The PDK used here is IHP SG13G2 with a modified .lib file: the timing, capacitance and power values were changed, while the .lef, .gds and wire RC files are unchanged. All results below are for the modified .lib, and differ from what the original PDK gives.

## src/rtl/hw_barrier_array.sv

```systemverilog
// Multi-barrier unit: NB_BARR independent team barriers with register-bus configuration.
// Optional per-barrier timeout enabled by defining HW_BARR_TIMEOUT_EN.
module hw_barrier_array #(
    parameter int NB_CORES     = 8,
    parameter int NB_BARR      = 8,
    parameter int GEN_W        = 8,
    parameter int TIMEOUT_W    = 16,
    parameter int PER_ID_WIDTH = 9,
    parameter int ADDR_W       = $clog2(NB_BARR) + 5
) (
    input  logic                                   clk_i,
    input  logic                                   rst_ni,
    input  logic [NB_CORES-1:0][NB_BARR-1:0]       barrier_trigger_core_i,
    output logic [NB_BARR-1:0][NB_CORES-1:0]       barrier_events_o,
    output logic [NB_BARR-1:0]                     barrier_timeout_o,
    input  logic                                   cfg_req_i,
    input  logic [ADDR_W-1:0]                      cfg_add_i,
    input  logic                                   cfg_wen_i,
    input  logic [31:0]                            cfg_wdata_i,
    input  logic [PER_ID_WIDTH-1:0]                cfg_id_i,
    output logic                                   cfg_gnt_o,
    output logic                                   cfg_r_valid_o,
    output logic [31:0]                            cfg_r_rdata_o,
    output logic                                   cfg_r_opc_o,
    output logic [PER_ID_WIDTH-1:0]                cfg_r_id_o
);

    localparam logic [2:0] OFF_TEAM    = 3'd0;
    localparam logic [2:0] OFF_TARGET  = 3'd1;
    localparam logic [2:0] OFF_STATUS  = 3'd2;
    localparam logic [2:0] OFF_GEN     = 3'd3;
    localparam logic [2:0] OFF_TIMEOUT = 3'd4;

    logic [ADDR_W-1:0] w_idx;
    logic [2:0]        w_off;
    logic              w_idx_ok;
    logic              w_wr;
    logic              w_unused_bits;

    assign w_idx         = cfg_add_i >> 5;
    assign w_off         = cfg_add_i[4:2];
    assign w_idx_ok      = (w_idx < ADDR_W'(NB_BARR));
    assign w_wr          = cfg_req_i && !cfg_wen_i && w_idx_ok;
    assign w_unused_bits = ^{cfg_add_i[1:0], cfg_wdata_i};
    assign cfg_gnt_o     = cfg_req_i;

    logic [NB_BARR-1:0][NB_CORES-1:0] w_team;
    logic [NB_BARR-1:0][NB_CORES-1:0] w_target;
    logic [NB_BARR-1:0][NB_CORES-1:0] w_status;
    logic [NB_BARR-1:0][GEN_W-1:0]    w_gen;
    logic [NB_BARR-1:0][31:0]         w_tmo_rd;

    genvar gi, gc;
    generate
        for (gi = 0; gi < NB_BARR; gi++) begin : g_barr
            logic [NB_CORES-1:0] r_team, r_target, r_status, r_events;
            logic [GEN_W-1:0]    r_gen;
            logic [NB_CORES-1:0] w_trig, w_status_next;
            logic                w_sel, w_team_wr, w_target_wr, w_complete, w_expire;

            for (gc = 0; gc < NB_CORES; gc++) begin : g_trig
                assign w_trig[gc] = barrier_trigger_core_i[gc][gi];
            end

            assign w_sel         = w_wr && (w_idx == ADDR_W'(gi));
            assign w_team_wr     = w_sel && (w_off == OFF_TEAM);
            assign w_target_wr   = w_sel && (w_off == OFF_TARGET);
            assign w_status_next = r_status | (w_trig & r_team);
            // A TEAM write in the same cycle discards any arrivals for this barrier.
            assign w_complete    = !w_team_wr && (r_team != '0) && (w_status_next == r_team);

            always_ff @(posedge clk_i or negedge rst_ni) begin
                if (!rst_ni) begin
                    r_team   <= '0;
                    r_target <= '0;
                    r_status <= '0;
                    r_gen    <= '0;
                    r_events <= '0;
                end else begin
                    if (w_team_wr)
                        r_team <= cfg_wdata_i[NB_CORES-1:0];
                    if (w_target_wr)
                        r_target <= cfg_wdata_i[NB_CORES-1:0];
                    if (w_team_wr || w_complete || w_expire)
                        r_status <= '0;
                    else
                        r_status <= w_status_next;
                    if (w_complete)
                        r_gen <= r_gen + GEN_W'(1);
                    r_events <= w_complete ? r_target : '0;
                end
            end

`ifdef HW_BARR_TIMEOUT_EN
            logic [TIMEOUT_W-1:0] r_tmo, r_cnt;
            logic                 r_tout;

            // Counter sits at 0 while idle, so the first arrival starts it from 0.
            assign w_expire = !w_team_wr && !w_complete && (r_status != '0) &&
                              (r_tmo != '0) && ((r_cnt + TIMEOUT_W'(1)) == r_tmo);

            always_ff @(posedge clk_i or negedge rst_ni) begin
                if (!rst_ni) begin
                    r_tmo  <= '0;
                    r_cnt  <= '0;
                    r_tout <= 1'b0;
                end else begin
                    if (w_sel && (w_off == OFF_TIMEOUT))
                        r_tmo <= cfg_wdata_i[TIMEOUT_W-1:0];
                    if (w_team_wr || w_complete || w_expire || (r_status == '0))
                        r_cnt <= '0;
                    else
                        r_cnt <= r_cnt + TIMEOUT_W'(1);
                    r_tout <= w_expire;
                end
            end

            assign w_tmo_rd[gi]          = 32'(r_tmo);
            assign barrier_timeout_o[gi] = r_tout;
`else
            logic [TIMEOUT_W-1:0] w_unused_tmo;
            assign w_unused_tmo          = '0;
            assign w_expire              = 1'b0;
            assign w_tmo_rd[gi]          = '0;
            assign barrier_timeout_o[gi] = 1'b0;
`endif

            assign w_team[gi]           = r_team;
            assign w_target[gi]         = r_target;
            assign w_status[gi]         = r_status;
            assign w_gen[gi]            = r_gen;
            assign barrier_events_o[gi] = r_events;
        end
    endgenerate

    logic [31:0] w_rd_data;

    always_comb begin
        w_rd_data = '0;
        for (int b = 0; b < NB_BARR; b++) begin
            if (w_idx == ADDR_W'(b)) begin
                case (w_off)
                    OFF_TEAM:    w_rd_data = 32'(w_team[b]);
                    OFF_TARGET:  w_rd_data = 32'(w_target[b]);
                    OFF_STATUS:  w_rd_data = 32'(w_status[b]);
                    OFF_GEN:     w_rd_data = 32'(w_gen[b]);
                    OFF_TIMEOUT: w_rd_data = w_tmo_rd[b];
                    default:     w_rd_data = '0;
                endcase
            end
        end
    end

    logic                    r_rvalid, r_opc;
    logic [31:0]             r_rdata;
    logic [PER_ID_WIDTH-1:0] r_rid;

    always_ff @(posedge clk_i or negedge rst_ni) begin
        if (!rst_ni) begin
            r_rvalid <= 1'b0;
            r_rdata  <= '0;
            r_opc    <= 1'b0;
            r_rid    <= '0;
        end else begin
            r_rvalid <= cfg_req_i;
            r_rdata  <= (cfg_req_i && cfg_wen_i) ? w_rd_data : '0;
            r_opc    <= cfg_req_i && !w_idx_ok;
            if (cfg_req_i)
                r_rid <= cfg_id_i;
        end
    end

    assign cfg_r_valid_o = r_rvalid;
    assign cfg_r_rdata_o = r_rdata;
    assign cfg_r_opc_o   = r_opc;
    assign cfg_r_id_o    = r_rid;

endmodule

```

## config.mk

```make
export PLATFORM = ihp-sg13g2
export DESIGN_NAME = hw_barrier_array
export DESIGN_NICKNAME = d
export VERILOG_FILES = /design/src/rtl/hw_barrier_array.sv
export SDC_FILE = /design/constraint.sdc
export NUM_CORES = 1
export LEC_CHECK = 0
export BUFFER_PORTS_ARGS = -buffer_cell sg13g2_buf_2
export CORE_MARGIN = 20
export CORE_UTILIZATION = 38
export CTS_CLUSTER_DIAMETER = 50
export DETAILED_ROUTE_END_ITERATION = 16
export LIB_FILES = /design/modified/sg13g2_stdcell_typ_1p20V_25C.lib
export PLACE_DENSITY = 0.64
export SYNTH_ARGS = -nofsm -noshare
export SYNTH_HDL_FRONTEND = slang
export SYNTH_SLANG_ARGS = --single-unit
export TNS_END_PERCENT = 1
```

## constraint.sdc

```tcl
create_clock -name clk_i -period 1.1 [get_ports clk_i]
set_input_delay 0.22 -clock clk_i [delete_from_list [all_inputs] [get_ports clk_i]]
set_output_delay 0.22 -clock clk_i [all_outputs]
set_load 0.05 [all_outputs]
```

## ihp-sg13g2_excerpts/config.mk

```make
# Some lines of ihp-sg13g2/config.mk
# A value set with ?= is a default, which the design's own settings replace.
export DONT_USE_CELLS += \
sg13g2_lgcp_1 \
sg13g2_sighold \
sg13g2_slgcp_1 \
sg13g2_dfrbp_2
export MIN_ROUTING_LAYER    ?= Metal2
export MAX_ROUTING_LAYER    ?= Metal5
```

## ihp-sg13g2_excerpts/tech.lef

```lef
# Some lines of ihp-sg13g2/lef/sg13g2_tech.lef
LAYER Metal1
  TYPE ROUTING ;
  DIRECTION HORIZONTAL ;
  PITCH 0.42 ;
  WIDTH 0.16 ;
END Metal1
LAYER Metal2
  TYPE ROUTING ;
  DIRECTION VERTICAL ;
  PITCH 0.48 ;
  WIDTH 0.20 ;
END Metal2
LAYER Metal3
  TYPE ROUTING ;
  DIRECTION HORIZONTAL ;
  PITCH 0.42 ;
  WIDTH 0.20 ;
END Metal3
LAYER Metal4
  TYPE ROUTING ;
  DIRECTION VERTICAL ;
  PITCH 0.48 ;
  WIDTH 0.20 ;
END Metal4
LAYER Metal5
  TYPE ROUTING ;
  DIRECTION HORIZONTAL ;
  PITCH 0.42 ;
  WIDTH 0.20 ;
END Metal5
# Some lines of ihp-sg13g2/lef/sg13g2_stdcell.lef
SITE CoreSite
  CLASS CORE ;
  SIZE 0.48 BY 3.78 ;
END CoreSite
```

## ihp-sg13g2_excerpts/setRC.tcl

```tcl
# Some lines of ihp-sg13g2/setRC.tcl
# kohm/um and pF/um, for estimates until the routed wires are extracted.
set_layer_rc -layer Metal2 -resistance 2.53519E-03 -capacitance 1.69121E-04
set_layer_rc -layer Metal3 -resistance 1.54329E-03 -capacitance 1.82832E-04
set_layer_rc -layer Metal4 -resistance 6.31424E-04 -capacitance 1.66454E-04
set_layer_rc -layer Metal5 -resistance 6.84051E-04 -capacitance 8.57431E-05
set_wire_rc -signal -resistance 2.07259E-03 -capacitance 1.73072E-04
set_wire_rc -clock -resistance 2.48603E-03 -capacitance 1.44812E-04
```

## ihp-sg13g2_excerpts/modified/cells.lib

```liberty
/* modified .lib (not the original values) */
/* Excerpt of the modified library that the flow read. It holds, for a selection of cell families,
   the type with the most instances after synthesis of run 1. It also covers part of the worst setup
   path after layout of run 1. Delay tables are given for some arcs of that path, cut to the rows
   and columns near its slews and loads. Where several tables fit an arc's edges, the slowest sets
   its delay; tables that set no delay on this path are left out. Further tables are examples, with
   their first few index points only. Other cells, attributes and tables are omitted. */
/* /design/modified/sg13g2_stdcell_typ_1p20V_25C.lib (modified) */
library (sg13g2_stdcell_typ_1p20V_25C) {
  delay_model : table_lookup;
  capacitive_load_unit (1,pf);
  leakage_power_unit : "1pW";
  time_unit : "1ns";
  voltage_unit : "1V";
  nom_voltage : 1.2;
  power_lut_template (POWER_7x7ds1) {
    variable_1 : input_transition_time;
    variable_2 : total_output_net_capacitance;
  }
  lu_table_template (TIMING_DELAY_7x7ds1) {
    variable_1 : input_net_transition;
    variable_2 : total_output_net_capacitance;
  }
  power_lut_template (passive_POWER_7x1ds1) {
    variable_1 : input_transition_time;
  }
  cell (sg13g2_a21oi_1) {
    area : 9.072;
    cell_leakage_power : 206.059;
    pin (Y) {
      direction : "output";
      function : "!((A1*A2)+B1)";
      max_capacitance : 0.3;
    }
    pin (A1) {
      direction : "input";
      capacitance : 0.00394824;
      rise_capacitance : 0.00391156;
      fall_capacitance : 0.00398492;
    }
    pin (A2) {
      direction : "input";
      capacitance : 0.00399483;
      rise_capacitance : 0.00405552;
      fall_capacitance : 0.00393414;
    }
    pin (B1) {
      direction : "input";
      capacitance : 0.00377056;
      rise_capacitance : 0.00386293;
      fall_capacitance : 0.0036782;
    }
  }
  cell (sg13g2_a221oi_1) {
    area : 14.5152;
    pin (Y) {
      direction : "output";
      function : "!((A1*A2)+(B1*B2)+C1)";
      max_capacitance : 0.3;
      timing () {
        related_pin : "B1";
        timing_sense : negative_unate;
        timing_type : combinational;
        when : "(A1 * !A2 * B2 * !C1)";
        cell_rise (TIMING_DELAY_7x7ds1) {
          index_1 ("0.0186, 0.0966, 0.174");
          index_2 ("0.001, 0.0234");
          values ( \
            "0.0878008, 0.272533", \
            "0.112337, 0.299874", \
            "0.130259, 0.323764" \
          );
        }
      }
    }
    pin (A1) {
      direction : "input";
      capacitance : 0.00388618;
      rise_capacitance : 0.00385304;
      fall_capacitance : 0.00391932;
    }
    pin (A2) {
      direction : "input";
      capacitance : 0.00393324;
      rise_capacitance : 0.0039965;
      fall_capacitance : 0.00386999;
    }
    pin (B1) {
      direction : "input";
      capacitance : 0.00383113;
      rise_capacitance : 0.00382024;
      fall_capacitance : 0.00384203;
    }
    pin (B2) {
      direction : "input";
      capacitance : 0.00395697;
      rise_capacitance : 0.00404168;
      fall_capacitance : 0.00387228;
    }
    pin (C1) {
      direction : "input";
      capacitance : 0.00374123;
      rise_capacitance : 0.00384271;
      fall_capacitance : 0.00363974;
    }
  }
  cell (sg13g2_and2_1) {
    area : 9.072;
    cell_leakage_power : 306.87;
    pin (X) {
      direction : "output";
      function : "(A*B)";
      max_capacitance : 0.3;
      internal_power () {
        related_pin : "B";
        rise_power (POWER_7x7ds1) {
          index_1 ("0.0186, 0.0966");
          index_2 ("0.001, 0.0234, 0.039");
          values ( \
            "0.010648, 0.0111964, 0.0111996", \
            "0.0103121, 0.010803, 0.0109343" \
          );
        }
      }
    }
    pin (A) {
      direction : "input";
      capacitance : 0.00330533;
      rise_capacitance : 0.00330768;
      fall_capacitance : 0.00330296;
    }
    pin (B) {
      direction : "input";
      capacitance : 0.00329696;
      rise_capacitance : 0.00336635;
      fall_capacitance : 0.00322756;
    }
  }
  cell (sg13g2_and4_2) {
    area : 16.3296;
    pin (X) {
      direction : "output";
      function : "(A*B*C*D)";
      max_capacitance : 0.6;
      timing () {
        related_pin : "A";
        timing_sense : positive_unate;
        timing_type : combinational;
        cell_rise (TIMING_DELAY_7x7ds1) {
          index_1 ("0.0966, 0.174, 0.3294, 0.6408");
          index_2 ("0.001, 0.0468");
          values ( \
            "0.14635, 0.230119", \
            "0.170116, 0.254528", \
            "0.207435, 0.294249", \
            "0.262623, 0.356373" \
          );
        }
      }
    }
    pin (A) {
      direction : "input";
      capacitance : 0.00308577;
      rise_capacitance : 0.00307444;
      fall_capacitance : 0.00309712;
    }
    pin (B) {
      direction : "input";
      capacitance : 0.00324035;
      rise_capacitance : 0.00329124;
      fall_capacitance : 0.00318948;
    }
    pin (C) {
      direction : "input";
      capacitance : 0.00323751;
      rise_capacitance : 0.00330043;
      fall_capacitance : 0.00317459;
    }
    pin (D) {
      direction : "input";
      capacitance : 0.00324623;
      rise_capacitance : 0.00332138;
      fall_capacitance : 0.00317108;
    }
  }
  cell (sg13g2_buf_1) {
    area : 7.2576;
    cell_leakage_power : 300.062;
    pin (X) {
      direction : "output";
      function : "A";
      max_capacitance : 0.3;
      timing () {
        related_pin : "A";
        timing_sense : positive_unate;
        timing_type : combinational;
        cell_rise (TIMING_DELAY_7x7ds1) {
          index_1 ("0.0186, 0.0966");
          index_2 ("0.001, 0.0234, 0.039");
          values ( \
            "0.0397607, 0.092252, 0.127113", \
            "0.0663794, 0.119382, 0.1543" \
          );
        }
      }
    }
    pin (A) {
      direction : "input";
      capacitance : 0.00305558;
      rise_capacitance : 0.00309519;
      fall_capacitance : 0.00301597;
    }
  }
  cell (sg13g2_dfrbpq_1) {
    area : 48.9888;
    cell_leakage_power : 1225.24;
    pin (Q) {
      direction : "output";
      function : "IQ";
      max_capacitance : 0.3;
      timing () {
        related_pin : "CLK";
        timing_sense : non_unate;
        timing_type : rising_edge;
        cell_rise (TIMING_DELAY_7x7ds1) {
          index_1 ("0.0186, 0.0966, 0.174");
          index_2 ("0.001, 0.0234, 0.039");
          values ( \
            "0.0969134, 0.137365, 0.164221", \
            "0.120207, 0.161015, 0.187943", \
            "0.136122, 0.176855, 0.203776" \
          );
        }
      }
    }
    pin (CLK) {
      direction : "input";
      capacitance : 0.00304665;
      rise_capacitance : 0.00326629;
      fall_capacitance : 0.0027904;
      internal_power () {
        rise_power (passive_POWER_7x1ds1) {
          index_1 ("0.0186, 0.0966, 0.174");
          values ( \
            "0.00994212, 0.00959445, 0.00961821" \
          );
        }
      }
    }
    pin (D) {
      direction : "input";
      capacitance : 0.00156158;
      rise_capacitance : 0.00155048;
      fall_capacitance : 0.00157269;
    }
    pin (RESET_B) {
      direction : "input";
      capacitance : 0.00559533;
      rise_capacitance : 0.00560625;
      fall_capacitance : 0.00558622;
    }
    ff (IQ,IQN) {
      clear : "RESET_B'";
      clocked_on : "CLK";
      next_state : "D";
    }
  }
  cell (sg13g2_inv_1) {
    area : 5.4432;
    cell_leakage_power : 169.479;
    pin (Y) {
      direction : "output";
      function : "!(A)";
      max_capacitance : 0.3;
      timing () {
        related_pin : "A";
        timing_sense : negative_unate;
        timing_type : combinational;
        cell_fall (TIMING_DELAY_7x7ds1) {
          index_1 ("0.0186, 0.0966");
          index_2 ("0.001, 0.0234, 0.039");
          values ( \
            "0.0180943, 0.0656549, 0.0970133", \
            "0.0361126, 0.107244, 0.141489" \
          );
        }
      }
    }
    pin (A) {
      direction : "input";
      capacitance : 0.00398576;
      rise_capacitance : 0.00405769;
      fall_capacitance : 0.00391384;
    }
  }
  cell (sg13g2_mux2_1) {
    area : 18.144;
    cell_leakage_power : 539.482;
    pin (X) {
      direction : "output";
      function : "(!S*A0)+(S*A1)";
      max_capacitance : 0.3;
      timing () {
        related_pin : "A0";
        timing_sense : positive_unate;
        timing_type : combinational;
        cell_rise (TIMING_DELAY_7x7ds1) {
          index_1 ("0.0186, 0.0966");
          index_2 ("0.001, 0.0234");
          values ( \
            "0.0762072, 0.144328", \
            "0.110464, 0.178905" \
          );
        }
      }
      internal_power () {
        related_pin : "S";
        rise_power (POWER_7x7ds1) {
          index_1 ("0.0186, 0.0966");
          index_2 ("0.001, 0.0234, 0.039");
          values ( \
            "0.00707988, 0.00737675, 0.0073982", \
            "0.00700864, 0.00729045, 0.007336" \
          );
        }
      }
    }
    pin (A0) {
      direction : "input";
      capacitance : 0.00294738;
      rise_capacitance : 0.00299239;
      fall_capacitance : 0.00290236;
    }
    pin (A1) {
      direction : "input";
      capacitance : 0.00305769;
      rise_capacitance : 0.00310251;
      fall_capacitance : 0.00301286;
    }
    pin (S) {
      direction : "input";
      capacitance : 0.00535333;
      rise_capacitance : 0.00540239;
      fall_capacitance : 0.00530427;
    }
  }
  cell (sg13g2_nand2_1) {
    area : 7.2576;
    cell_leakage_power : 134.868;
    pin (Y) {
      direction : "output";
      function : "!(A*B)";
      max_capacitance : 0.3;
      timing () {
        related_pin : "A";
        timing_sense : negative_unate;
        timing_type : combinational;
        cell_rise (TIMING_DELAY_7x7ds1) {
          index_1 ("0.0186, 0.0966");
          index_2 ("0.001, 0.0234");
          values ( \
            "0.0154482, 0.059065", \
            "0.0297198, 0.0880688" \
          );
        }
      }
    }
    pin (A) {
      direction : "input";
      capacitance : 0.00352083;
      rise_capacitance : 0.00357172;
      fall_capacitance : 0.00346995;
    }
    pin (B) {
      direction : "input";
      capacitance : 0.00363331;
      rise_capacitance : 0.00377716;
      fall_capacitance : 0.00348944;
    }
  }
  cell (sg13g2_nor2b_1) {
    area : 9.072;
    cell_leakage_power : 337.368;
    pin (Y) {
      direction : "output";
      function : "!(A+!B_N)";
      max_capacitance : 0.3;
      timing () {
        related_pin : "A";
        timing_sense : negative_unate;
        timing_type : combinational;
        cell_rise (TIMING_DELAY_7x7ds1) {
          index_1 ("0.0186, 0.0966");
          index_2 ("0.001, 0.0234");
          values ( \
            "0.024019, 0.1143", \
            "0.0396128, 0.138285" \
          );
        }
      }
    }
    pin (A) {
      direction : "input";
      capacitance : 0.00409287;
      rise_capacitance : 0.00419633;
      fall_capacitance : 0.00398941;
    }
    pin (B_N) {
      direction : "input";
      capacitance : 0.0031723;
      rise_capacitance : 0.00321458;
      fall_capacitance : 0.00313004;
    }
  }
  cell (sg13g2_o21ai_1) {
    area : 9.072;
    cell_leakage_power : 320.399;
    pin (Y) {
      direction : "output";
      function : "!((A1+A2)*B1)";
      max_capacitance : 0.3;
      timing () {
        related_pin : "A1";
        timing_sense : negative_unate;
        timing_type : combinational;
        cell_rise (TIMING_DELAY_7x7ds1) {
          index_1 ("0.0186, 0.0966");
          index_2 ("0.001, 0.0234");
          values ( \
            "0.0554784, 0.18561", \
            "0.0791391, 0.212507" \
          );
        }
      }
    }
    pin (A1) {
      direction : "input";
      capacitance : 0.0047876;
      rise_capacitance : 0.00491914;
      fall_capacitance : 0.00465607;
    }
    pin (A2) {
      direction : "input";
      capacitance : 0.00474365;
      rise_capacitance : 0.00500911;
      fall_capacitance : 0.0044782;
    }
    pin (B1) {
      direction : "input";
      capacitance : 0.00455767;
      rise_capacitance : 0.00468546;
      fall_capacitance : 0.00442989;
    }
  }
  cell (sg13g2_or2_1) {
    area : 9.072;
    cell_leakage_power : 147.066;
    pin (X) {
      direction : "output";
      function : "(A+B)";
      max_capacitance : 0.3;
      timing () {
        related_pin : "A";
        timing_sense : positive_unate;
        timing_type : combinational;
        cell_rise (TIMING_DELAY_7x7ds1) {
          index_1 ("0.0186, 0.0966");
          index_2 ("0.001, 0.0234");
          values ( \
            "0.0552394, 0.119894", \
            "0.0916598, 0.156827" \
          );
        }
      }
    }
    pin (A) {
      direction : "input";
      capacitance : 0.00288844;
      rise_capacitance : 0.00287738;
      fall_capacitance : 0.00289948;
    }
    pin (B) {
      direction : "input";
      capacitance : 0.00268763;
      rise_capacitance : 0.00274828;
      fall_capacitance : 0.00262697;
    }
  }
  cell (sg13g2_tielo) {
    area : 7.2576;
    cell_leakage_power : 97.1846;
    pin (L_LO) {
      direction : "output";
      function : "0";
    }
  }
  cell (sg13g2_xor2_1) {
    area : 14.5152;
    cell_leakage_power : 425.079;
    pin (X) {
      direction : "output";
      function : "(A^B)";
      max_capacitance : 0.3;
      timing () {
        related_pin : "B";
        timing_sense : positive_unate;
        timing_type : combinational;
        when : "!A";
        cell_rise (TIMING_DELAY_7x7ds1) {
          index_1 ("0.0186, 0.0966");
          index_2 ("0.001, 0.0234");
          values ( \
            "0.0830933, 0.225715", \
            "0.117855, 0.262888" \
          );
        }
      }
    }
    pin (A) {
      direction : "input";
      capacitance : 0.00775611;
      rise_capacitance : 0.00784843;
      fall_capacitance : 0.00766379;
    }
    pin (B) {
      direction : "input";
      capacitance : 0.00693307;
      rise_capacitance : 0.00704264;
      fall_capacitance : 0.00682351;
    }
  }
}
```

Results with the modified .lib:
Cells and area after synthesis of run 1, for the excerpt's cell types --
Instances and area:
- dfrbpq_1 | count 338, area of all instances 16558.2 µm²
- mux2_1 | count 117, area of all instances 2122.8 µm²
- and2_1 | count 89, area of all instances 807.4 µm²
- buf_1 | count 86, area of all instances 624.2 µm²
- inv_1 | count 71, area of all instances 386.5 µm²
- nor2b_1 | count 70, area of all instances 635.0 µm²
- a21oi_1 | count 69, area of all instances 626.0 µm²
- nand2_1 | count 64, area of all instances 464.5 µm²
- xor2_1 | count 44, area of all instances 638.7 µm²
- o21ai_1 | count 32, area of all instances 290.3 µm²
- a221oi_1 | count 5, area of all instances 72.6 µm²
- or2_1 | count 3, area of all instances 27.2 µm²
- tielo | count 1, area of all instances 7.3 µm²
- other types (20) | count 485, area of all instances 6930.6 µm²
- all cells | count 1474, area of all instances 30191.2 µm²

Slew, load and delay along the final worst setup path of run 1 --
Loads are pin plus wire capacitance. Wire resistance can move a delay away from a plain table lookup.
Start of the path: path type register to register, clock arrival at the launching flip-flop 0.2401 ns
Arc by arc:
- dfrbpq_1 | pins CLK->Q, edge in and out rise->rise, input wire delay 0.0000 ns, slew at the input 0.0194 ns, fanout 4, output load 0.0276 pF, cell delay 0.1447 ns
- inv_1 | pins A->Y, edge in and out rise->fall, input wire delay 0.0002 ns, slew at the input 0.0731 ns, fanout 3, output load 0.0171 pF, cell delay 0.0766 ns
- a221oi_1 | pins B1->Y, edge in and out fall->rise, input wire delay 0.0002 ns, slew at the input 0.0630 ns, fanout 1, output load 0.0112 pF, cell delay 0.1869 ns
- and4_2 | pins A->X, edge in and out rise->rise, input wire delay 0.0002 ns, slew at the input 0.1850 ns, fanout 3, output load 0.0198 pF, cell delay 0.2073 ns
- and3_1 | pins B->X, edge in and out rise->rise, input wire delay 0.0004 ns, slew at the input 0.0632 ns, fanout 4, output load 0.0228 pF, cell delay 0.1598 ns
- buf_1 | pins A->X, edge in and out rise->rise, input wire delay 0.0002 ns, slew at the input 0.0895 ns, fanout 1, output load 0.0083 pF, cell delay 0.0812 ns
- xor2_1 | pins B->X, edge in and out rise->rise, input wire delay 0.0001 ns, slew at the input 0.0356 ns, fanout 1, output load 0.0035 pF, cell delay 0.1065 ns
At the end point: data arrival time 1.2043 ns, data required time 1.2616 ns, slack 0.0573 ns

Results with the modified .lib:
==> results of run 1 <==
## registers in the layout, indices dropped and copies added, names as in the netlist
signal	cells
cfg_r_valid_o	1
g_barr.r_team	64
g_barr.r_status	64
g_barr.r_events	64
cfg_r_id_o	9
g_barr.r_gen	64
cfg_r_rdata_o	8
g_barr.r_target	64
## how the worst min path moves through the flow
stage	end	slack [ns]	cells past startpoint
6_report	cfg_r_id_o[3]	0.14	2
5_1_grt	cfg_r_id_o[1]	0.08	2
4_1_cts	g_barr[2].r_status[3]	0.09	3
3_5_place_dp	g_barr[7].r_events[5]	0.19	1
3_3_place_gp	g_barr[2].r_gen[7]	0.19	1
2_1_floorplan	g_barr[1].r_events[3]	0.18	1
## routing by layer
layer   track usage [%]  up-vias  routed length, microns
Metal1                -     6395                       -
Metal2             21.1     6064                   35800
Metal3             15.1      359                   33500
Metal4            0.182        0                    2600
Metal5                0        -                       0
## kinds of logic after synthesis
group	count (synthesis)	share of synthesized area, %
XOR/XNOR	64	3.08
AND/OR/NAND/NOR	515	16.0
AO/OA/AOI/OAI	170	5.60
flip-flops	338	54.8
multiplexers	182	15.2
buffers and inverters	204	5.18
other	1	0.0240
## power by group through the flow
stage	Combinational, W	Clock [W]	Sequential, W
after floorplan	0.00553	0	0.0200
after global placement	0.00790	0	0.0205
after detailed placement	0.00806	0	0.0205
after CTS	0.00811	0.0161	0.0204
after global routing	0.00881	0.0166	0.0207
final	0.00817	0.0161	0.0205
## area by class of cell
class                           instances  area share (%)
Timing Repair Buffer                  446            12.8
Clock inverter                         13           0.320
Multi-Input combinational cell        931            32.3
Inverter                               71            1.03
Sequential cell                       338            44.3
Tie cell                               33           0.641
Clock buffer                           83            8.66
## per-stage QoR
step | std cells | setup slack [ns] | setup TNS [ns] | power (W) | instance area (sq um)
after floorplan | 1506 | -0.0291 | -0.412 | 0.0255 | 30400
after global placement | 1818 | -0.173 | -23.15 | 0.0284 | 34000
after detailed placement | 1819 | -0.171 | -23.14 | 0.0286 | 34000
after CTS | 1915 | 0.0214 | 0 | 0.0447 | 37400
after global routing | 1915 | 0.0000752 | 0 | 0.0461 | 37400
final | 1915 | 0.0573 | 0 | 0.0447 | 37400
## cells in the mapped netlist
library cell	number
a22oi_1	60
buf_4	18
or3_1	1
nor2b_1	70
or2_1	3
o21ai_1	32
mux2_1	117
mux4_1	65
xnor2_1	20
nor4_2	3
tielo	1
inv_1	71
buf_2	27
and3_2	1
buf_8	2
nor2_2	8
a21oi_1	69
and3_1	11
and2_1	89
dfrbpq_1	338
nor3_1	65
and4_1	3
nand2b_1	7
nand4_1	32
nor3_2	14
xor2_1	44
buf_1	86
a21o_1	4
nor4_1	69
nand2_1	64
a221oi_1	5
nand3_1	12
nor2_1	63
## placed cells by master, fill, tap and decap left out, types with 68 or more instances in the layout
| cell type | netlist | final |
|---|---|---|
| mux2_1 | 117 | 117 |
| nor2b_1 | 70 | 70 |
| buf_16 | 0 | 68 |
| nor4_1 | 69 | 68 |
| buf_2 | 27 | 237 |
| dfrbpq_1 | 338 | 338 |
| buf_1 | 86 | 135 |
| and2_1 | 89 | 89 |
| inv_1 | 71 | 71 |
| a21oi_1 | 69 | 69 |
## worst reg2reg max path: stages, from the launching register on
cell	delay, ns
dfrbpq_1	0.14
inv_1	0.08
a221oi_1	0.19
and4_2	0.21
and3_1	0.16
buf_1	0.08
xor2_1	0.11
==> metrics.md, run 1 <==
| Metric | Value |
|---|---|
| CP arrival | 1.20 ns |
| Synthesized area | 30200 sq um |
| Crit start category | register |
| Outcome | completed |
| Total GRT Usage | 8.93% |
| Post-detailed-routing wire length | 71900 microns |
| NetSw | 0.0116 W |
| Crit. End Element | register |
| CTS buffer count | 64 |
| Top post-synthesis cells by area | dfrbpq_1 (55%), mux4_1 (8.2%), mux2_1 (7.0%) |
| CTS root buffer | buf_16 |
| I/O pin count | 233 |
| Chip Height | 322 microns |
| Setup Buffers After CTS | 0 |
| Fin. Hold Viols | 0 |
| Die ar. | 104000 sq um |
| H-tree Lvls | 3 |
| Die extent in x | 322 microns |
| Cts repair resizes | 0 |
| Post-synth top area cell | dfrbpq_1 |
| TritonCTS clock tree | done |
| Yosys reg bits | 338 |
| Power Dens Cells | 1200 nW/um^2 |
| Max-fanout violation count | 0 |
| DRC | 0 |
| Synth Instances | 1474 |
| CP max stage cell | and4_2 |
| CTS Hold Bufs | 0 |
| Vias in the first global route | 13213 |
| GP Congestion | 0.532 |
| Slew margin rel. | 88.8% |
| CTS clk-pin slew, worst paths | 0.02 ns |
| Peak supply drop | 0.0421 V |
| Worst Path Max Fanout | 4 |
| Crit path required time | 1.26 ns |
| Sequential cell area | 16600 sq um |
| Hold Path Class | in -> reg |
| Worst path bufs/invs | 2 |
| CP top delay family | simple AND/OR/NAND/NOR gates |
| Synth warn | 1 |
| Pin count of the biggest net entering global routing | 9 |
| Share of cells above drive strength 1 | 22.7% |
| First-pass GRT wire length | 105000 microns |
| Drt wl/cell | 37.5 microns |
| Actual slew at the worst max-slew pin | 0.280 ns |
| Fin nets | 2002 |
| Max-cap violations | 0 |
| Worst R2R Path Depth | 6 |
| Fill count | 4264 |
| Diodes inserted | 0 |
| Routed via count | 12818 |
| Final min period | 1.04 ns |
| Combinational share of power | 18.3% |
| PortBufs | 173 |
| Delay of the slowest critical-path stage | 0.21 ns |
| Post-DRT Antenna Nets | 0 |
| Lkg Pwr | 5150 nW |
| Mean area per synthesized cell | 20.5 sq um |
| Worst-path cell chain | inv_1 > a221oi_1 > and4_2 > and3_1 > buf_1 > xor2_1 |
| CP Class | reg -> reg |
| Power share of the sequential group | 45.8% |
| Initial antenna violation count | 0 |
| Worst reg2reg path endpoint | g_barr[6].r_gen[0] |
| Clk pwr share | 36.0% |
| Smallest hold slack | 0.138 ns |
| Clk sinks | 338 |
| Sequential area share after synthesis | 54.8% |
| Grt ovf | 0 |
| Peak clock frequency supported by timing | 0.959 GHz |
| Reg2reg start | g_barr[6].r_team[2] |
| DRT Pass-1 Iters | 5 |
| R2R setup slack | 0.06 ns |
| Core Util, Final | 48.2% |
| Number of cells on the critical path | 6 |
| P_int | 0.0332 W |
| Share of the synthesized area in the top cell type | 54.8% |
| Period utilisation layout | 94.8% |
| N_taps | 0 |
| Slew Viols, Final | 0 |
| Cell variety after synth | 33 |
| Area of the core | 77600 sq um |
| Via density | 6.69 |
| Switch share | 25.9% |
| Final setup vio count | 0 |
| Setup repair after global routing missed its margin | no |
| Area grow syn2layout | 23.8% |
| Multi-input logic area | 12100 sq um |
| CTS Buffer Depth | 3 |
| Post-DP HPWL | 56900 microns |
| Fin Clk Skew | 0.00845 ns |
| CP startpoint | g_barr[6].r_team[2] |
| Num rows | 73 |
| Initial Util | 38.9% |
| Initial DRC Count | 811 |
| CP endpoint | g_barr[6].r_gen[0] |
| Clock Latency Late Sink | 0.25 ns |
| Hold_sp | cfg_id_i[3] |
Power figures use the tool's default switching activity.
==> run 2, diff against run 1 <==
--- a/config.mk
+++ b/config.mk
@@ -6,12 +6,14 @@
 export NUM_CORES = 1
 export LEC_CHECK = 0
 export BUFFER_PORTS_ARGS = -buffer_cell sg13g2_buf_2
+export CELL_PAD_IN_SITES_DETAIL_PLACEMENT = 0
+export CELL_PAD_IN_SITES_GLOBAL_PLACEMENT = 2
 export CORE_MARGIN = 20
-export CORE_UTILIZATION = 38
+export CORE_UTILIZATION = 37
 export CTS_CLUSTER_DIAMETER = 50
 export DETAILED_ROUTE_END_ITERATION = 16
 export LIB_FILES = /design/modified/sg13g2_stdcell_typ_1p20V_25C.lib
-export PLACE_DENSITY = 0.64
+export PLACE_DENSITY = 0.82
 export SYNTH_ARGS = -nofsm -noshare
 export SYNTH_HDL_FRONTEND = slang
 export SYNTH_SLANG_ARGS = --single-unit
Results with the modified .lib:
==> run 2 against run 1 <==
The flow now finishes with violations (max-fanout violations). Fmax down 0.13%. Largest cell class unchanged. Worst setup slack worse by 0.0014 ns. Cell count up 0.78%. Flip-flop and latch count unchanged. Clock skew up 0.0019 ns. Global-route usage about the same. Largest power group unchanged. Highest routed layer is now Metal5. Register-to-register slack better by 0.02 ns.
==> metrics.md, run 2 (same netlist as run 1, synthesis figures left out) <==
| Metric | Value |
|---|---|
| Outcome | finished with violations |
| Violations in the final reports | max-fanout violations |
| CP max stage cell | or2_1 |
| CP arrival | 1.23 ns (+0.03 ns) |
| CTS root buffer | buf_16 |
| Smallest hold slack | 0.103 ns (-0.0357 ns) |
| CTS buffer count | 76 (+19%) |
| Final min period | 1.04 ns (+0.00139 ns) |
| Max-fanout violation count | 1 (+1) |
| Post-DP HPWL | 57700 microns (+1.4%) |
| CP Class | in -> reg |
| Most frequent cells in the layout | dfrbpq_1 (338), buf_2 (243), buf_1 (128) |
| Placed Instances | 1813 (-0.33%) |
| GP Congestion | 0.531 (-0.24%) |
| CTS Buffer Depth | 3 (unchanged) |
| Num rows | 74 (+1.4%) |
| Delay of the slowest critical-path stage | 0.20 ns (about the same) |
| Fin cells | 1930 (+0.78%) |
| Share of cells above drive strength 1 | 23.7% (+1.0 points) |
| Area of the core | 79800 sq um (+2.8%) |
| Clk sinks | 338 (unchanged) |
| DRC | 0 (unchanged) |
| Max-cap violations | 0 (unchanged) |
| Most common cell after layout, fill and taps aside | dfrbpq_1 |
| Clock Latency Late Sink | 0.27 ns (+0.02 ns) |
| Placed Area | 34000 sq um (about the same) |
| Initial Util | 37.9% (-1.0 points) |
| Diodes inserted | 0 (unchanged) |
| CTS Hold Bufs | 0 (unchanged) |
| Worst Path Max Fanout | 6 (+2) |
| Pin count of the biggest net entering global routing | 17 (+8) |
| TritonCTS clock tree | done |
| Period utilisation layout | 94.9% (+0.13 points) |
| Post-Route Setup TNS | 0 ns (unchanged) |
| Final setup vio count | 0 (unchanged) |
| Peak clock frequency supported by timing | 0.958 GHz (-0.13%) |
| Worst-path cell chain | buf_2 > or2_1 > nor4_2 > buf_1 > buf_1 > and2_1 > buf_2 > nor4_1 > xor2_1 |
| Hold Path Class | in -> reg |
| Final WS setup | 0.0559 ns (-0.00139 ns) |
| Crit. End Element | register |
| Chip Height | 326 microns (+1.2%) |
| Die extent in x | 326 microns (+1.2%) |
| Vias in the first global route | 13473 (+2.0%) |
| Initial DRC Count | 648 (-20%) |
| H-tree Lvls | 4 (+1) |
| Worst R2R Path Depth | 6 (unchanged) |
| Fin nets | 2010 (+0.40%) |
| Worst path bufs/invs | 4 (+2) |
| First-pass GRT wire length | 108000 microns (+3.1%) |
| Fin. Hold Viols | 0 (unchanged) |
| PortBufs | 173 (unchanged) |
| Fill count | 4414 (+3.5%) |
| I/O pin count | 233 (unchanged) |
| Grt ovf | 0 (unchanged) |
| Initial antenna violation count | 0 (unchanged) |
| Post-placement setup slack | -0.191 ns (-0.0199 ns) |
| Via density | 6.60 (-1.5%) |
| Number of cells on the critical path | 9 (+3) |
| CTS clk-pin slew, worst paths | 0.02 ns (about the same) |
| Lkg Pwr | 5340 nW (+3.8%) |
| Post-DRT Antenna Nets | 0 (unchanged) |
| Area grow syn2layout | 26.2% |
| Setup repair after global routing missed its margin | no |
| Crit path required time | 1.28 ns (+0.02 ns) |
| Power Dens Cells | 1250 nW/um^2 (+4.6%) |
| Final instance area | 38100 sq um (+1.9%) |
| Total GRT Usage | 8.90% (-0.030 points) |
| Hold Path Depth | 2 (unchanged) |
| Drt wl/cell | 37.9 microns (+1.0%) |
| Slew margin rel. | 88.7% (-0.15 points) |
| Post-detailed-routing wire length | 73200 microns (+1.8%) |
| Crit start category | input pin |
| N_taps | 0 (unchanged) |
| Actual slew at the worst max-slew pin | 0.284 ns (+0.00378 ns) |
| Slew Viols, Final | 0 (unchanged) |
| Die ar. | 106000 sq um (+2.4%) |
| Routed via count | 12731 (-0.68%) |
| Peak supply drop | 0.0140 V (-67%) |
| DRT Pass-1 Iters | 4 (-1) |
| CP top delay family | simple AND/OR/NAND/NOR gates |
| Fin Clk Skew | 0.0104 ns (+0.00191 ns) |
-- run 2: cell types whose count changed in the layout (fill, tap and decap cells not counted), sizes merged --
| cell | delta |
|---|---|
| buf | +14 |
| inv | +1 |
-- run 2: path summary, 6_finish.rpt --
kind / end / start / slack, ns
setup / recovery: g_barr[0].r_gen[1] / cfg_add_i[3] / 0.06
hold / removal: cfg_r_id_o[0] / cfg_id_i[0] / 0.10
setup reg to reg: g_barr[3].r_gen[4] / g_barr[3].r_team[4] / 0.08
hold reg to reg: g_barr[1].r_events[1] / g_barr[1].r_target[1] / 0.19
max in group asynchronous: g_barr[5].r_team[5] / rst_ni / 0.44
min in group asynchronous: g_barr[1].r_gen[6] / rst_ni / 0.20
-- run 2: metal layers --
layer   routed length [microns]  GRT usage, %  vias to the layer above
Metal1                        -             -                     6412
Metal2                    36600          20.8                     6017
Metal3                    34500          15.2                      296
Metal4                     2000         0.163                        6
Metal5                       69             0                        -
-- run 2: final cells by class --
class | instances | area [sq um] | area share, %
clock buffer | 101 | 3940 | 10.4
clock inverter | 14 | 131 | 0.343
inverter | 71 | 386 | 1.01
multi-input combinational | 931 | 12100 | 31.7
sequential | 338 | 16600 | 43.5
tie | 33 | 240 | 0.629
timing repair buffer | 442 | 4760 | 12.5
-- run 2: what timing repair did --
item	CTS	global route
setup buffers	0	2
endpoints found under the setup margin	0	16
gates resized for setup	0	4
-- run 2: stage by stage --
| step | total power [W] | utilization [%] |
|---|---|---|
| 2_1_floorplan | 0.0255 | - |
| 3_3_place_gp | 0.0285 | 42.6 |
| 3_5_place_dp | 0.0287 | 42.6 |
| 4_1_cts | 0.0477 | 47.7 |
| 5_1_grt | 0.0492 | 47.8 |
| 6_report | 0.0477 | 47.8 |
-- run 2: power by group --
group	internal (W)	switching, W	total, W
registers	0.0182	0.00223	0.0205
logic	0.00386	0.00441	0.00827
clock network	0.0135	0.00548	0.0189
==> run 3, diff against run 2 <==
--- a/config.mk
+++ b/config.mk
@@ -8,6 +8,7 @@
 export BUFFER_PORTS_ARGS = -buffer_cell sg13g2_buf_2
 export CELL_PAD_IN_SITES_DETAIL_PLACEMENT = 0
 export CELL_PAD_IN_SITES_GLOBAL_PLACEMENT = 2
+export CORE_ASPECT_RATIO = 2
 export CORE_MARGIN = 20
 export CORE_UTILIZATION = 37
 export CTS_CLUSTER_DIAMETER = 50
Results with the modified .lib:
==> run 3 against run 2 <==
The run now ends clean. Clock skew decreased by 0.0026 ns. Cell count decreased by 2.5%. Sequential share of layout area increased by 1.7 points. Worst setup slack worse by 0.033 ns. Largest power group unchanged.
==> metrics.md, run 3 (same netlist as run 1, synthesis figures left out) <==
| Metric | Value |
|---|---|
| Outcome | completed |
| Fin Clk Skew | 0.00780 ns (-0.00255 ns) |
| Share of cells above drive strength 1 | 21.6% (-2.1 points) |
| Via density | 6.91 (+4.8%) |
| Power Dens Cells | 1160 nW/um^2 (-7.4%) |
| CTS root buffer | buf_16 |
| Area grow syn2layout | 21.3% |
| Max-fanout violation count | 0 (-1) |
| Routed via count | 12999 (+2.1%) |
| H-tree Lvls | 3 (-1) |
| CP arrival | 1.23 ns (about the same) |
| Grt ovf | 0 (unchanged) |
| Peak clock frequency supported by timing | 0.928 GHz (-3.1%) |
| First-pass GRT wire length | 108000 microns (-0.23%) |
| TritonCTS clock tree | done |
| Fin nets | 1990 (-1.0%) |
| Core Util, Final | 45.3% (-2.4 points) |
| CTS Hold Bufs | 0 (unchanged) |
| Final setup vio count | 0 (unchanged) |
| Initial Util | 37.4% (-0.48 points) |
| GP Congestion | 0.537 (+1.1%) |
| Total GRT Usage | 9.07% (+0.17 points) |
| Pin count of the biggest net entering global routing | 9 (-8) |
| Area of the core | 80800 sq um (+1.3%) |
| DRT Pass-1 Iters | 5 (+1) |
| I/O pin count | 233 (unchanged) |
| Sequential cell area | 16600 sq um (unchanged) |
| N_taps | 0 (unchanged) |
| Crit. End Element | register |
| Period utilisation layout | 97.9% (+3.0 points) |
| Slew Viols, Final | 0 (unchanged) |
| Clock Latency Late Sink | 0.24 ns (-0.03 ns) |
| Clk sinks | 338 (unchanged) |
| Peak supply drop | 0.0241 V (+71%) |
| Setup repair after global routing missed its margin | yes |
| Slew margin rel. | 90.6% (+1.9 points) |
| Fill count | 4651 (+5.4%) |
| Post-DRT Antenna Nets | 0 (unchanged) |
| Diodes inserted | 0 (unchanged) |
| Initial antenna violation count | 0 (unchanged) |
| PortBufs | 173 (unchanged) |
| Worst Path Max Fanout | 5 (-1) |
| Multi-input logic area | 12100 sq um (-0.11%) |
| CTS Buffer Depth | 3 (unchanged) |
| Crit start category | register |
| Fin. Hold Viols | 0 (unchanged) |
| Final min period | 1.08 ns (+0.0333 ns) |
| Lkg Pwr | 5480 nW (+2.6%) |
| CTS buffer count | 53 (-30%) |
| Max-cap violations | 0 (unchanged) |
| Most common cell after layout, fill and taps aside | dfrbpq_1 |
| CP Class | reg -> reg |
| CTS clk-pin slew, worst paths | 0.02 ns (about the same) |
| Vias in the first global route | 13110 (-2.7%) |
| Hold Path Class | in -> reg |
| Most frequent cells in the layout | dfrbpq_1 (338), buf_2 (240), buf_1 (127) |
| Chip Height | 444 microns (+36%) |
| Post-DP HPWL | 60200 microns (+4.3%) |
| Crit path required time | 1.25 ns (-0.03 ns) |
| Die extent in x | 242 microns (-26%) |
| Die ar. | 107000 sq um (+1.3%) |
| Post-detailed-routing wire length | 74600 microns (+1.9%) |
| Post-Route Setup TNS | 0 ns (unchanged) |
| Num rows | 106 (+43%) |
| DRC | 0 (unchanged) |
| Drt wl/cell | 39.7 microns (+4.6%) |
| Initial DRC Count | 944 (+46%) |
| Actual slew at the worst max-slew pin | 0.235 ns (-0.0488 ns) |
## run 3: through the flow
step / hold slack (ns) / setup WS (ns) / cell area (sq um) / instances / power [W]
floorplan: 0.175 / -0.0291 / 30400 / 1506 / 0.0255
global placement: 0.189 / -0.151 / 33900 / 1815 / 0.0287
detailed placement: 0.185 / -0.175 / 33900 / 1815 / 0.0289
CTS: 0.0923 / 0.0115 / 36600 / 1879 / 0.0424
global route: 0.0802 / -0.0529 / 36600 / 1881 / 0.0439
finish: 0.140 / 0.0226 / 36600 / 1881 / 0.0425
## run 3: where the power goes
part	internal, W	switching, W
clock	0.00906	0.00434
sequential	0.0182	0.00229
combinational	0.00395	0.00460
## run 3: per-layer routing
layer,global-route usage (%),vias up,routed length (microns)
Metal5,0,-,0
Metal4,0.848,0,4100
Metal3,12.6,452,29800
Metal2,24.1,6199,40700
Metal1,-,6348,-
## run 3: area by class of cell
class | instances | area share, %
multi-input combinational | 931 | 32.9
clock inverter | 2 | 0.0396
timing repair buffer | 445 | 12.9
sequential | 338 | 45.2
tie | 33 | 0.654
inverter | 71 | 1.06
clock buffer | 61 | 7.20
## run 3: what timing repair did
| item | in CTS | in global routing |
|---|---|---|
| pin swaps | 1 | 6 |
| setup buffers | 1 | 2 |
| gates resized for setup | 0 | 4 |
| endpoints found under the setup margin | 8 | 40 |
## run 3: path summary, 6_finish.rpt
path                            depth (start not counted)                    end                   from  slack [ns]
max in group asynchronous                               3  g_barr[1].r_target[6]                 rst_ni        0.47
worst min register to register                          1  g_barr[3].r_events[2]  g_barr[3].r_target[2]        0.19
worst min-delay path                                    2          cfg_r_id_o[6]            cfg_id_i[6]        0.14
worst max-delay path                                    6     g_barr[0].r_gen[3]    g_barr[0].r_team[2]        0.02
worst max register to register                          6     g_barr[0].r_gen[3]    g_barr[0].r_team[2]        0.02
min in group asynchronous                               2  g_barr[3].r_events[3]                 rst_ni        0.33
## run 3: critical path, cell delays in order, from the launching register on
cell	delay, ns
dfrbpq_1	0.14
inv_1	0.06
a22oi_1	0.10
nand4_1	0.22
buf_1	0.14
nor4_1	0.16
xor2_1	0.17
